[src/rtl/multicycle_controller.sv]
// Sequencing FSM for a multicycle RV32 core (lw, sw, R/I ALU, beq, jal).
// Shares one memory port through a req/ready handshake with a bounded wait.
module multicycle_controller #(
  parameter int unsigned WAIT_LIMIT = 255
) (
  input  logic       clock,
  input  logic       reset,
  input  logic [6:0] op,
  input  logic [2:0] funct3,
  input  logic [6:0] funct7,
  input  logic       zero,
  input  logic       mem_ready,
  output logic       mem_req,
  output logic       mem_write,
  output logic       adr_src,
  output logic       pc_write,
  output logic       ir_write,
  output logic       reg_write,
  output logic [1:0] alu_src_a,
  output logic [1:0] alu_src_b,
  output logic [1:0] imm_src,
  output logic [1:0] result_src,
  output logic [2:0] alu_op,
  output logic       instr_done,
  output logic       trap,
  output logic [1:0] trap_cause,
  output logic [3:0] state
);

  localparam int unsigned CNT_W = (WAIT_LIMIT > 1) ? $clog2(WAIT_LIMIT + 1) : 1;
  localparam int unsigned LIMIT_M1 = (WAIT_LIMIT > 0) ? WAIT_LIMIT - 1 : 0;

  localparam logic [6:0] OP_LOAD  = 7'b0000011;
  localparam logic [6:0] OP_STORE = 7'b0100011;
  localparam logic [6:0] OP_RTYPE = 7'b0110011;
  localparam logic [6:0] OP_ITYPE = 7'b0010011;
  localparam logic [6:0] OP_BR    = 7'b1100011;
  localparam logic [6:0] OP_JAL   = 7'b1101111;

  localparam logic [2:0] ALU_ADD = 3'b000;
  localparam logic [2:0] ALU_SUB = 3'b001;
  localparam logic [2:0] ALU_AND = 3'b010;
  localparam logic [2:0] ALU_OR  = 3'b011;
  localparam logic [2:0] ALU_SLT = 3'b101;

  typedef enum logic [3:0] {
    S_FETCH    = 4'd0,
    S_DECODE   = 4'd1,
    S_MEMADR   = 4'd2,
    S_MEMREAD  = 4'd3,
    S_MEMWB    = 4'd4,
    S_MEMWRITE = 4'd5,
    S_EXECR    = 4'd6,
    S_EXECI    = 4'd7,
    S_ALUWB    = 4'd8,
    S_BEQ      = 4'd9,
    S_JAL      = 4'd10,
    S_TRAP     = 4'd11
  } state_t;

  state_t           state_q, state_d;
  logic [CNT_W-1:0] wait_cnt;
  logic             stall_st;
  logic             timeout;
  logic             f3_alu_ok;
  logic [2:0]       alu_dec;

  assign stall_st  = (state_q == S_FETCH) || (state_q == S_MEMREAD) || (state_q == S_MEMWRITE);
  assign timeout   = (WAIT_LIMIT != 0) && stall_st && !mem_ready
                     && (wait_cnt == CNT_W'(LIMIT_M1));
  assign f3_alu_ok = (funct3 == 3'b000) || (funct3 == 3'b010)
                     || (funct3 == 3'b110) || (funct3 == 3'b111);
  assign state     = state_q;

  // ALU operation decoded from funct3 (sub only for R-type with funct7[5])
  always_comb begin
    alu_dec = ALU_ADD;
    case (funct3)
      3'b000:  alu_dec = (op[5] && funct7[5]) ? ALU_SUB : ALU_ADD;
      3'b010:  alu_dec = ALU_SLT;
      3'b110:  alu_dec = ALU_OR;
      3'b111:  alu_dec = ALU_AND;
      default: alu_dec = ALU_ADD;
    endcase
  end

  always_ff @(posedge clock or negedge reset) begin
    if (!reset) state_q <= S_FETCH;
    else        state_q <= state_d;
  end

  always_comb begin
    state_d = state_q;
    case (state_q)
      S_FETCH:    if (mem_ready) state_d = S_DECODE;
                  else if (timeout) state_d = S_TRAP;
      S_DECODE: begin
        state_d = S_TRAP;
        case (op)
          OP_LOAD, OP_STORE: if (funct3 == 3'b010) state_d = S_MEMADR;
          OP_RTYPE:          if (f3_alu_ok) state_d = S_EXECR;
          OP_ITYPE:          if (f3_alu_ok) state_d = S_EXECI;
          OP_BR:             if (funct3 == 3'b000) state_d = S_BEQ;
          OP_JAL:            state_d = S_JAL;
          default:           state_d = S_TRAP;
        endcase
      end
      S_MEMADR:   state_d = op[5] ? S_MEMWRITE : S_MEMREAD;
      S_MEMREAD:  if (mem_ready) state_d = S_MEMWB;
                  else if (timeout) state_d = S_TRAP;
      S_MEMWB:    state_d = S_FETCH;
      S_MEMWRITE: if (mem_ready) state_d = S_FETCH;
                  else if (timeout) state_d = S_TRAP;
      S_EXECR:    state_d = S_ALUWB;
      S_EXECI:    state_d = S_ALUWB;
      S_ALUWB:    state_d = S_FETCH;
      S_BEQ:      state_d = S_FETCH;
      S_JAL:      state_d = S_ALUWB;
      S_TRAP:     state_d = S_TRAP;
      default:    state_d = S_FETCH;
    endcase
  end

  // Wait counter: counts consecutive stalled cycles within one access
  always_ff @(posedge clock or negedge reset) begin
    if (!reset)
      wait_cnt <= '0;
    else if (stall_st && !mem_ready && (state_d == state_q))
      wait_cnt <= wait_cnt + CNT_W'(1);
    else
      wait_cnt <= '0;
  end

  // Sticky trap flag; cause distinguishes decode failure from memory timeout
  always_ff @(posedge clock or negedge reset) begin
    if (!reset) begin
      trap       <= 1'b0;
      trap_cause <= 2'b00;
    end else if ((state_q != S_TRAP) && (state_d == S_TRAP)) begin
      trap       <= 1'b1;
      trap_cause <= (state_q == S_DECODE) ? 2'b01 : 2'b10;
    end
  end

  // Moore output decode; memory request and fetch writes drop during reset
  always_comb begin
    mem_req    = 1'b0;
    mem_write  = 1'b0;
    adr_src    = 1'b0;
    pc_write   = 1'b0;
    ir_write   = 1'b0;
    reg_write  = 1'b0;
    alu_src_a  = 2'b00;
    alu_src_b  = 2'b00;
    imm_src    = 2'b00;
    result_src = 2'b00;
    alu_op     = ALU_ADD;
    instr_done = 1'b0;
    case (state_q)
      S_FETCH: begin
        mem_req    = reset;
        alu_src_b  = 2'b10;
        result_src = 2'b10;
        ir_write   = mem_ready && reset;
        pc_write   = mem_ready && reset;
      end
      S_DECODE: begin
        alu_src_a = 2'b01;
        alu_src_b = 2'b01;
        imm_src   = 2'b10;
      end
      S_MEMADR: begin
        alu_src_a = 2'b10;
        alu_src_b = 2'b01;
        imm_src   = op[5] ? 2'b01 : 2'b00;
      end
      S_MEMREAD: begin
        mem_req = reset;
        adr_src = 1'b1;
      end
      S_MEMWB: begin
        result_src = 2'b01;
        reg_write  = 1'b1;
        instr_done = 1'b1;
      end
      S_MEMWRITE: begin
        mem_req    = reset;
        mem_write  = 1'b1;
        adr_src    = 1'b1;
        instr_done = mem_ready;
      end
      S_EXECR: begin
        alu_src_a = 2'b10;
        alu_op    = alu_dec;
      end
      S_EXECI: begin
        alu_src_a = 2'b10;
        alu_src_b = 2'b01;
        alu_op    = alu_dec;
      end
      S_ALUWB: begin
        reg_write  = 1'b1;
        instr_done = 1'b1;
      end
      S_BEQ: begin
        alu_src_a  = 2'b10;
        alu_op     = ALU_SUB;
        pc_write   = zero;
        instr_done = 1'b1;
      end
      S_JAL: begin
        alu_src_a = 2'b01;
        alu_src_b = 2'b10;
        imm_src   = 2'b11;
        pc_write  = 1'b1;
      end
      default: ;
    endcase
  end

endmodule

[config.mk]
export PLATFORM = ihp-sg13g2
export DESIGN_NAME = multicycle_controller
export DESIGN_NICKNAME = d
export VERILOG_FILES = /design/src/rtl/multicycle_controller.sv
export SDC_FILE = /design/constraint.sdc
export NUM_CORES = 1
export LEC_CHECK = 0
export BUFFER_PORTS_ARGS = -buffer_cell sg13g2_buf_2
export CAP_MARGIN = 30
export CORE_AREA = 20 20 83 86
export CTS_CLUSTER_SIZE = 5
export DETAILED_ROUTE_END_ITERATION = 12
export DIE_AREA = 0 0 103 106
export GPL_TIMING_DRIVEN = 0
export PLACE_DENSITY = 0.95
export SYNTH_ARGS = -nofsm -noshare
export SYNTH_HDL_FRONTEND = slang
export SYNTH_SLANG_ARGS = --single-unit
[constraint.sdc]
create_clock -name clock -period 1.9 [get_ports clock]
set_input_delay 0.285 -clock clock [delete_from_list [all_inputs] [get_ports clock]]
set_output_delay 0.285 -clock clock [all_outputs]
set_load 0.02 [all_outputs]
==> flow_metrics.py, run 1 <==
metrics = {
    "status": {
        "status": "completed",
    },
    "place": {
        "hpwl_mm": 3.944,
        "post_dp_cell_area_sq_mm": 0.002500,
        "port_buffers": 39,
        "gp_congestion": 0.5539,
        "dp.cells": 197,
    },
    "global_route": {
        "grt_max_degree": 9,
        "grt_first_pass_wirelength_mm": 7.552,
        "grt_overflow_total": 0,
        "grt_pass1_vias": 1178,
        "grt_use_total_pct": 6.300,
        "busiest_layer": "Metal2",
        "globalRoutemetal3Util_pct": 8.624,
        "antenna_found_initial": 0,
        "grt.metal4_usage_pct": 0,
        "metal2_usage_pct": 18.02,
    },
    "worst_setup_path": {
        "cp_common_cell": "buf_1",
        "crit_fanout": 8,
        "cpPeakStageDelay_ns": 0.19,
        "r2r-start": "state[2]",
        "cp.arrival_ns": 1.40,
        "startpoint": "state[2]",
        "crit_path_end_kind": "output port",
        "crit_chain": "buf_4 > buf_1 > buf_1 > buf_1 > nor3_1 > and3_1 > a21o_1 > buf_2",
        "crit_type": "reg2out",
        "critPathLaunchType": "register",
        "slowest_stage": "dfrbpq_1",
        "required_ns": 1.62,
    },
    "layout": {
        "final_cell_mix": "buf_2, nor2_1, dfrbpq_1, buf_1, o21ai_1",
        "area_delta_synth_final_pct": 21.82,
        "drive_gt1_share_pct": 27.09,
        "seqCellArea_sq_um": 734.8,
        "final_common_cell": "buf_2",
        "fill_cells": 193,
        "final_cells": 203,
        "n_antenna_cell": 0,
        "fin_area_sq_mm": 0.002553,
        "nets": 225,
        "multi_input_area_sq_mm": 0.001210,
    },
    "yosys": {
        "yosys-top-cells-area": "dfrbpq_1, xor2_1, nor2_1, o21ai_1, nand2b_1",
        "synth_top_area_share_pct": 35.06,
        "netlist_instances": 151,
        "avgSynthCellArea_sq_um": 13.88,
        "ys.warnings.count": 1,
        "ys_seq_area_share_pct": 35.06,
        "yosysUniqueCellTypes": 30,
        "yosys_register_bits": 15,
        "syn-cell-area_sq_mm": 0.002096,
        "synth_nets": 172,
        "synth_top_cell_by_area": "dfrbpq_1",
    },
    "floorplan": {
        "nWellTaps": 0,
        "initial_utilization_pct": 55.53,
        "coreArea_sq_mm": 0.003774,
        "die-area_sq_mm": 0.01092,
        "boundaryPins": 46,
        "fp-row-count": 16,
        "die_y_um": 106,
        "die_w_um": 103,
    },
    "timing": {
        "slew_headroom_pct": 90.03,
        "timing.fmax_mhz": 594.3,
        "drv_fanout": 0,
        "worst_slew_pin_slew_ns": 0.2500,
        "setup_viol": 0,
        "post-route-min-period_ns": 1.683,
        "fin_crit_sh_pct": 88.56,
        "hold_viol": 0,
        "skew_ns": 0.004163,
        "rsz0062_at_grt": "false",
        "setup_tns_ns": 0,
        "finalMaxSlewViolations": 0,
    },
    "clock_network": {
        "clockRootBuffer": "buf_2",
        "post_cts_resized": 0,
        "postCtsHoldBufs": 0,
        "cts_tree": "built",
        "htreeDepth": 2,
        "clk_pin_slew_ns": 0.05,
        "clock_latency_ns": 0.18,
        "cts.sinks": 15,
        "cts_buffers": 5,
        "postCtsSetupBuffers": 0,
        "cts.path.max_buffers": 2,
    },
    "run": {
        "maxCapViolations": 0,
    },
    "pwr": {
        "p_per_area_mw_per_mm2": 220.8,
        "p_leak_nw": 90.92,
        "vdd_drop_max_uv": 1556,
    },
    "route": {
        "wirelength_mm": 4.786,
        "drtIter0Drc": 82,
        "via_per_inst": 6.084,
        "vias": 1235,
        "ant_nets": 0,
        "drt-pass1-iter-count": 4,
        "wl_per_cell_um": 23.58,
        "drc": 0,
    },
    "worst_hold_path": {
        "worstHoldPathType": "in2async",
    },
}
report_power, final:
part	internal, mW	switching (mW)	total [mW]
combinational	0.0116	0.0150	0.0266
sequential	0.413	0	0.413
clock	0.0535	0.0706	0.124
total	0.478	0.0856	0.564
worst max-delay path: cells and delay by family (launching register included):
family | cells | cell delay (ns)
buffers and inverters | 5 | 0.60
DFF | 1 | 0.19
and+or+nand+nor | 2 | 0.34
AOI/OAI and AO/OA | 1 | 0.08
state kept, by name, indices dropped and copies added (netlist names):
name and cells:
state 4, trap 1, wait_cnt 8, trap_cause 2
logic make-up (layout without fill, tap and decap cells):
group / count (synthesis) / count (layout) / synth area share (%)
buf+inv: 18 / 70 / 7.186
compound gates: 26 / 26 / 12.81
simple gates: 80 / 80 / 36.28
xor+xnor: 10 / 10 / 6.926
flops: 15 / 15 / 35.06
mux: 2 / 2 / 1.732
cell type report:
| class | instances | share of cell area (%) |
|---|---|---|
| timing repair buffer | 46 | 15.85 |
| clock inverter | 1 | 0.2132 |
| sequential | 15 | 28.78 |
| inverter | 8 | 1.777 |
| buffer | 10 | 4.193 |
| clock buffer | 5 | 1.777 |
| multi-input combinational | 118 | 47.41 |
synth_stat cells:
| library cell | instances |
|---|---|
| nor2_2 | 1 |
| xnor2_1 | 2 |
| nor2_1 | 15 |
| nor4_2 | 1 |
| nand4_1 | 3 |
| a221oi_1 | 4 |
| nand2_1 | 10 |
| and3_1 | 2 |
| and4_1 | 4 |
| buf_8 | 1 |
| nor2b_1 | 6 |
| nor3_1 | 6 |
| nand3b_1 | 1 |
| mux2_1 | 2 |
| buf_2 | 2 |
| nand2b_2 | 1 |
| nand3_1 | 9 |
| buf_1 | 5 |
| a21o_1 | 3 |
| or2_1 | 4 |
| o21ai_1 | 12 |
| nor4_1 | 4 |
| dfrbpq_1 | 15 |
| xor2_1 | 8 |
| and2_1 | 2 |
| a21oi_1 | 7 |
| inv_1 | 8 |
| nor3_2 | 2 |
| buf_4 | 2 |
| nand2b_1 | 9 |
final timing paths:
kind                                      end  slack, ns  cells past startpoint
worst max-delay path                 pc_write       0.22                      8
worst min-delay path              wait_cnt[6]       0.27                      1
worst max register to register  trap_cause[0]       0.34                      8
worst min register to register  trap_cause[1]       0.32                      2
max in group asynchronous         wait_cnt[1]       1.08                      3
min in group clock              trap_cause[1]       0.32                      2
stage by stage:
| step | power (mW) | worst slack [ns] | hold WS (ns) | util [%] |
|---|---|---|---|---|
| finish | 0.5636 | 0.2174 | 0.2744 | 67.64 |
| global route | 0.5797 | 0.03752 | 0.2607 | 67.64 |
| CTS | 0.5647 | 0.1642 | 0.2730 | 67.60 |
| detailed placement | 0.4449 | 0.3634 | 0.2993 | 66.25 |
| global placement | 0.4426 | 0.4331 | 0.2966 | 64.90 |
| floorplan | 0.4251 | 0.2819 | 0.2947 | - |
layer usage:
layer	vias up	routed length [um]	share of wire, %
Metal1	639	-	-
Metal2	560	2666	56
Metal3	36	1904	40
Metal4	0	215	4.5
Metal5	-	0	0
(Power assumes the default switching activity.)
==> run 2: changes to the inputs <==
CORE_AREA = not set   (was 20 20 83 86)
CORE_MARGIN = 20   (was not set)
CORE_UTILIZATION = 32   (was not set)
DIE_AREA = not set   (was 0 0 103 106)
PLACE_DENSITY = 0.66   (was 0.95)
==> flow_metrics.py, run 2 (synthesized netlist as in run 1, its figures left out) <==
metrics = {
    "layout": {
        "final_common_cell": "buf_2",
        "largest_reg_flops": 8,
        "nets": 226,
        "final_cells": 204,
        "area_delta_synth_final_pct": 23.38,
        "n_antenna_cell": 0,
        "top_register": "wait_cnt",
        "fill_cells": 383,
        "final_cell_mix": "buf_2, nor2_1, dfrbpq_1, buf_1, o21ai_1",
        "drive_gt1_share_pct": 26.47,
    },
    "floorplan": {
        "die_w_um": 120.9,
        "nWellTaps": 0,
        "die-area_sq_mm": 0.01462,
        "fp-row-count": 20,
        "coreArea_sq_mm": 0.006096,
        "boundaryPins": 46,
        "initial_utilization_pct": 34.38,
        "die_y_um": 120.9,
    },
    "timing": {
        "setup_viol": 0,
        "slew_headroom_pct": 89.79,
        "rsz0062_at_grt": "false",
        "hold_viol": 0,
        "post-route-min-period_ns": 1.760,
        "holdWs_ns": 0.2988,
        "drv_fanout": 0,
        "finalMaxSlewViolations": 0,
        "worst_slew_pin_slew_ns": 0.2561,
        "timing.fmax_mhz": 568.3,
        "setup_tns_ns": 0,
        "fin_crit_sh_pct": 92.61,
        "skew_ns": 0.004207,
    },
    "global_route": {
        "grt_max_degree": 9,
        "antenna_found_initial": 0,
        "grt_first_pass_wirelength_mm": 7.372,
        "grt_use_total_pct": 4.569,
        "grt_overflow_total": 0,
        "grt_pass1_vias": 1243,
    },
    "pwr": {
        "vdd_drop_max_uv": 749.6,
        "p_leak_nw": 231.4,
        "p_per_area_mw_per_mm2": 236.9,
    },
    "worst_hold_path": {
        "worstHoldPathType": "reg2reg",
    },
    "route": {
        "drc": 0,
        "vias": 1161,
        "wirelength_mm": 4.665,
        "drt-pass1-iter-count": 4,
        "top_layer": "Metal4",
        "wl_metal3_mm": 2.387,
        "ant_nets": 0,
        "wl_metal2_mm": 2.244,
        "drtIter0Drc": 44,
        "via_per_inst": 5.691,
        "dr_wl_metal4_um": 33,
        "wl_per_cell_um": 22.87,
    },
    "worst_setup_path": {
        "crit_fanout": 8,
        "required_ns": 1.62,
        "crit_type": "reg2out",
        "critPathLaunchType": "register",
        "crit_path_end_kind": "output port",
        "cp.arrival_ns": 1.47,
    },
    "run": {
        "maxCapViolations": 0,
    },
    "clock_network": {
        "htreeDepth": 2,
        "clock_latency_ns": 0.18,
        "cts.path.max_buffers": 2,
        "cts.sinks": 15,
        "clockRootBuffer": "buf_4",
        "postCtsHoldBufs": 0,
        "post_cts_resized": 0,
        "cts_tree": "built",
        "cts_buffers": 5,
        "postCtsSetupBuffers": 0,
        "clk_pin_slew_ns": 0.04,
    },
    "place": {
        "port_buffers": 39,
        "gp_congestion": 0.5680,
        "dp.cells": 198,
        "hpwl_mm": 3.836,
    },
    "status": {
        "status": "completed",
    },
}
==> run 2: cell count changes in the layout (fill, tap and decap cells not counted), sizes merged <==
cell / delta
buf: +1
==> run 2: stage by stage <==
| stage | area, sq um | worst slack [ns] | utilization (%) | power [mW] |
|---|---|---|---|---|
| after floorplan | 2096 | 0.2819 | - | 0.4251 |
| after global placement | 2449 | 0.3663 | 40.18 | 0.4440 |
| after detailed placement | 2508 | 0.3544 | 41.13 | 0.4458 |
| after CTS | 2586 | 0.1487 | 42.41 | 0.6141 |
| after global routing | 2586 | 0.01416 | 42.41 | 0.6337 |
| final | 2586 | 0.1404 | 42.41 | 0.6124 |
==> run 2: cell type report <==
class                           count  area, sq um  area share (%)
Multi-Input combinational cell    118         1210           46.81
Sequential cell                    15        734.8           28.42
Timing Repair Buffer               47        411.9           15.93
Buffer                             10        107.1           4.140
Clock buffer                        5        72.58           2.807
Inverter                            8        43.55           1.684
Clock inverter                      1        5.443          0.2105
==> run 2: critical path: stages, from the launching register on <==
cell and delay (ns):
dfrbpq_1 0.19, buf_8 0.09, buf_1 0.09, buf_1 0.16, inv_1 0.16, nand2_1 0.11
nor3_1 0.14, and3_1 0.17, a21o_1 0.08, buf_2 0.10
==> run 2: routing by layer <==
layer	vias to the layer above	track usage, %
Metal1	640	-
Metal2	511	10.12
Metal3	10	8.331
Metal4	0	0
Metal5	-	0
==> run 2: path summary, 6_finish.rpt <==
kind | depth (start not counted) | endpoint | startpoint | slack, ns
max | 9 | pc_write | state[1] | 0.14
max in group asynchronous | 3 | wait_cnt[0] | reset | 1.15
max reg2reg | 8 | trap_cause[0] | state[2] | 0.36
min reg2reg | 2 | trap_cause[1] | trap_cause[1] | 0.30
min | 2 | trap_cause[1] | trap_cause[1] | 0.30
min in group asynchronous | 2 | trap_cause[1] | reset | 0.47
==> run 2: where the power goes <==
part / switching [mW] / internal (mW)
clock network: 0.0729 / 0.0978
registers: 0 / 0.414
logic: 0.0154 / 0.0119
==> run 3: changes to the inputs <==
PLACE_DENSITY = not set   (was 0.66)
RECOVER_POWER = 50   (was not set)
clock period = 2.1 ns   (was 1.9 ns; I/O delays follow)
==> flow_metrics.py, run 3 (synthesized netlist as in run 1, its figures left out) <==
metrics = {
    "worst_setup_path": {
        "crit_path_end_kind": "output port",
        "crit_fanout": 8,
        "cp.arrival_ns": 1.52,
        "critPathLaunchType": "register",
        "required_ns": 1.78,
        "crit_type": "reg2out",
    },
    "clock_network": {
        "htreeDepth": 2,
        "clk_pin_slew_ns": 0.04,
        "postCtsHoldBufs": 0,
        "clockRootBuffer": "buf_4",
        "cts_buffers": 5,
        "clock_latency_ns": 0.18,
        "post_cts_resized": 0,
        "cts.sinks": 15,
        "cts.path.max_buffers": 2,
        "postCtsSetupBuffers": 0,
        "cts_tree": "built",
    },
    "status": {
        "status": "completed",
    },
    "layout": {
        "final_common_cell": "buf_2",
        "drive_gt1_share_pct": 20.10,
        "final_core_util_pct": 41.93,
        "largest_reg_flops": 8,
        "n_antenna_cell": 0,
        "nets": 226,
        "fin_area_sq_mm": 0.002556,
        "final_cells": 204,
        "area_delta_synth_final_pct": 21.99,
        "final_cell_mix": "buf_2, buf_1, nor2_1, dfrbpq_1, o21ai_1",
        "top_register": "wait_cnt",
    },
    "place": {
        "dp.cells": 198,
        "gp_congestion": 0.5602,
        "port_buffers": 39,
        "post_dp_cell_area_sq_mm": 0.002508,
        "hpwl_mm": 3.891,
    },
    "route": {
        "ant_nets": 0,
        "via_per_inst": 5.789,
        "drt-pass1-iter-count": 4,
        "wl_per_cell_um": 23.42,
        "vias": 1181,
        "drtIter0Drc": 46,
        "wirelength_mm": 4.777,
        "drc": 0,
    },
    "timing": {
        "setup_viol": 0,
        "setup_tns_ns": 0,
        "hold_viol": 0,
        "finalMaxSlewViolations": 0,
        "slew_headroom_pct": 89.39,
        "rsz0062_at_grt": "false",
        "timing.fmax_mhz": 546.2,
        "drv_fanout": 0,
        "skew_ns": 0.006587,
        "post-route-min-period_ns": 1.831,
        "fin_crit_sh_pct": 87.18,
        "worst_slew_pin_slew_ns": 0.2662,
    },
    "floorplan": {
        "coreArea_sq_mm": 0.006096,
        "initial_utilization_pct": 34.38,
        "fp-row-count": 20,
        "boundaryPins": 46,
        "die-area_sq_mm": 0.01462,
        "die_w_um": 120.9,
        "nWellTaps": 0,
        "die_y_um": 120.9,
    },
    "global_route": {
        "grt_use_total_pct": 4.747,
        "antenna_found_initial": 0,
        "grt_overflow_total": 0,
        "grt_first_pass_wirelength_mm": 7.632,
        "grt_pass1_vias": 1265,
        "grt_max_degree": 9,
    },
    "pwr": {
        "p_per_area_mw_per_mm2": 217.3,
        "vdd_drop_max_uv": 1608,
        "p_leak_nw": 227.9,
    },
    "worst_hold_path": {
        "worstHoldPathType": "reg2reg",
    },
    "run": {
        "maxCapViolations": 0,
    },
}
==> run 3: cell count changes in the layout (fill, tap and decap cells not counted), sizes merged <==
cell and delta:
buf -1, dlygate4sd2 +1
==> run 3: where the power goes <==
| part | internal [mW] | total (mW) | switching [mW] |
|---|---|---|---|
| combinational | 0.0106 | 0.0251 | 0.0145 |
| sequential | 0.375 | 0.375 | 0 |
| clock | 0.0885 | 0.156 | 0.0669 |
==> run 3: routing by layer <==
| metal | up-vias | track usage, % | wire length [um] |
|---|---|---|---|
| Metal1 | 637 | - | - |
| Metal2 | 534 | 11.28 | 2450 |
| Metal3 | 10 | 8.081 | 2298 |
| Metal4 | 0 | 0 | 28 |
| Metal5 | - | 0 | 0 |
==> run 3: cell type report <==
cell class	count	area, sq um
Buffer	10	105.2
Sequential cell	15	734.8
Clock inverter	1	5.443
Fill cell	408	3540
Inverter	8	43.55
Timing Repair Buffer	47	395.5
Multi-Input combinational cell	118	1199
Clock buffer	5	72.58
==> run 3: final timing paths <==
kind | cells after the start | to | slack (ns) | startpoint
worst max-delay path | 8 | pc_write | 0.27 | state[2]
worst min-delay path | 2 | trap_cause[1] | 0.30 | trap_cause[1]
worst max register to register | 8 | trap_cause[0] | 0.36 | state[2]
worst min register to register | 2 | trap_cause[1] | 0.30 | trap_cause[1]
max in group asynchronous | 3 | wait_cnt[0] | 1.29 | reset
min in group asynchronous | 2 | state[3] | 0.52 | reset
==> run 3: per-stage QoR <==
stage          power (mW)  worst slack, ns  hold slack [ns]
2_1_floorplan      0.3846           0.4519           0.2947
3_3_place_gp       0.4020           0.5271           0.2946
3_5_place_dp       0.4038           0.5036           0.2960
4_1_cts            0.5580           0.3231           0.3088
5_1_grt            0.5717           0.1636           0.3216
6_report           0.5554           0.2692           0.3024
==> run 3: worst max-delay path: stages, from the launching register on <==
cell           delay, ns
dfrbpq_1            0.18
dlygate4sd2_1       0.22
buf_1               0.15
buf_1               0.12
buf_1               0.15
nor3_1              0.16
and3_1              0.16
a21o_1              0.08
buf_2               0.10
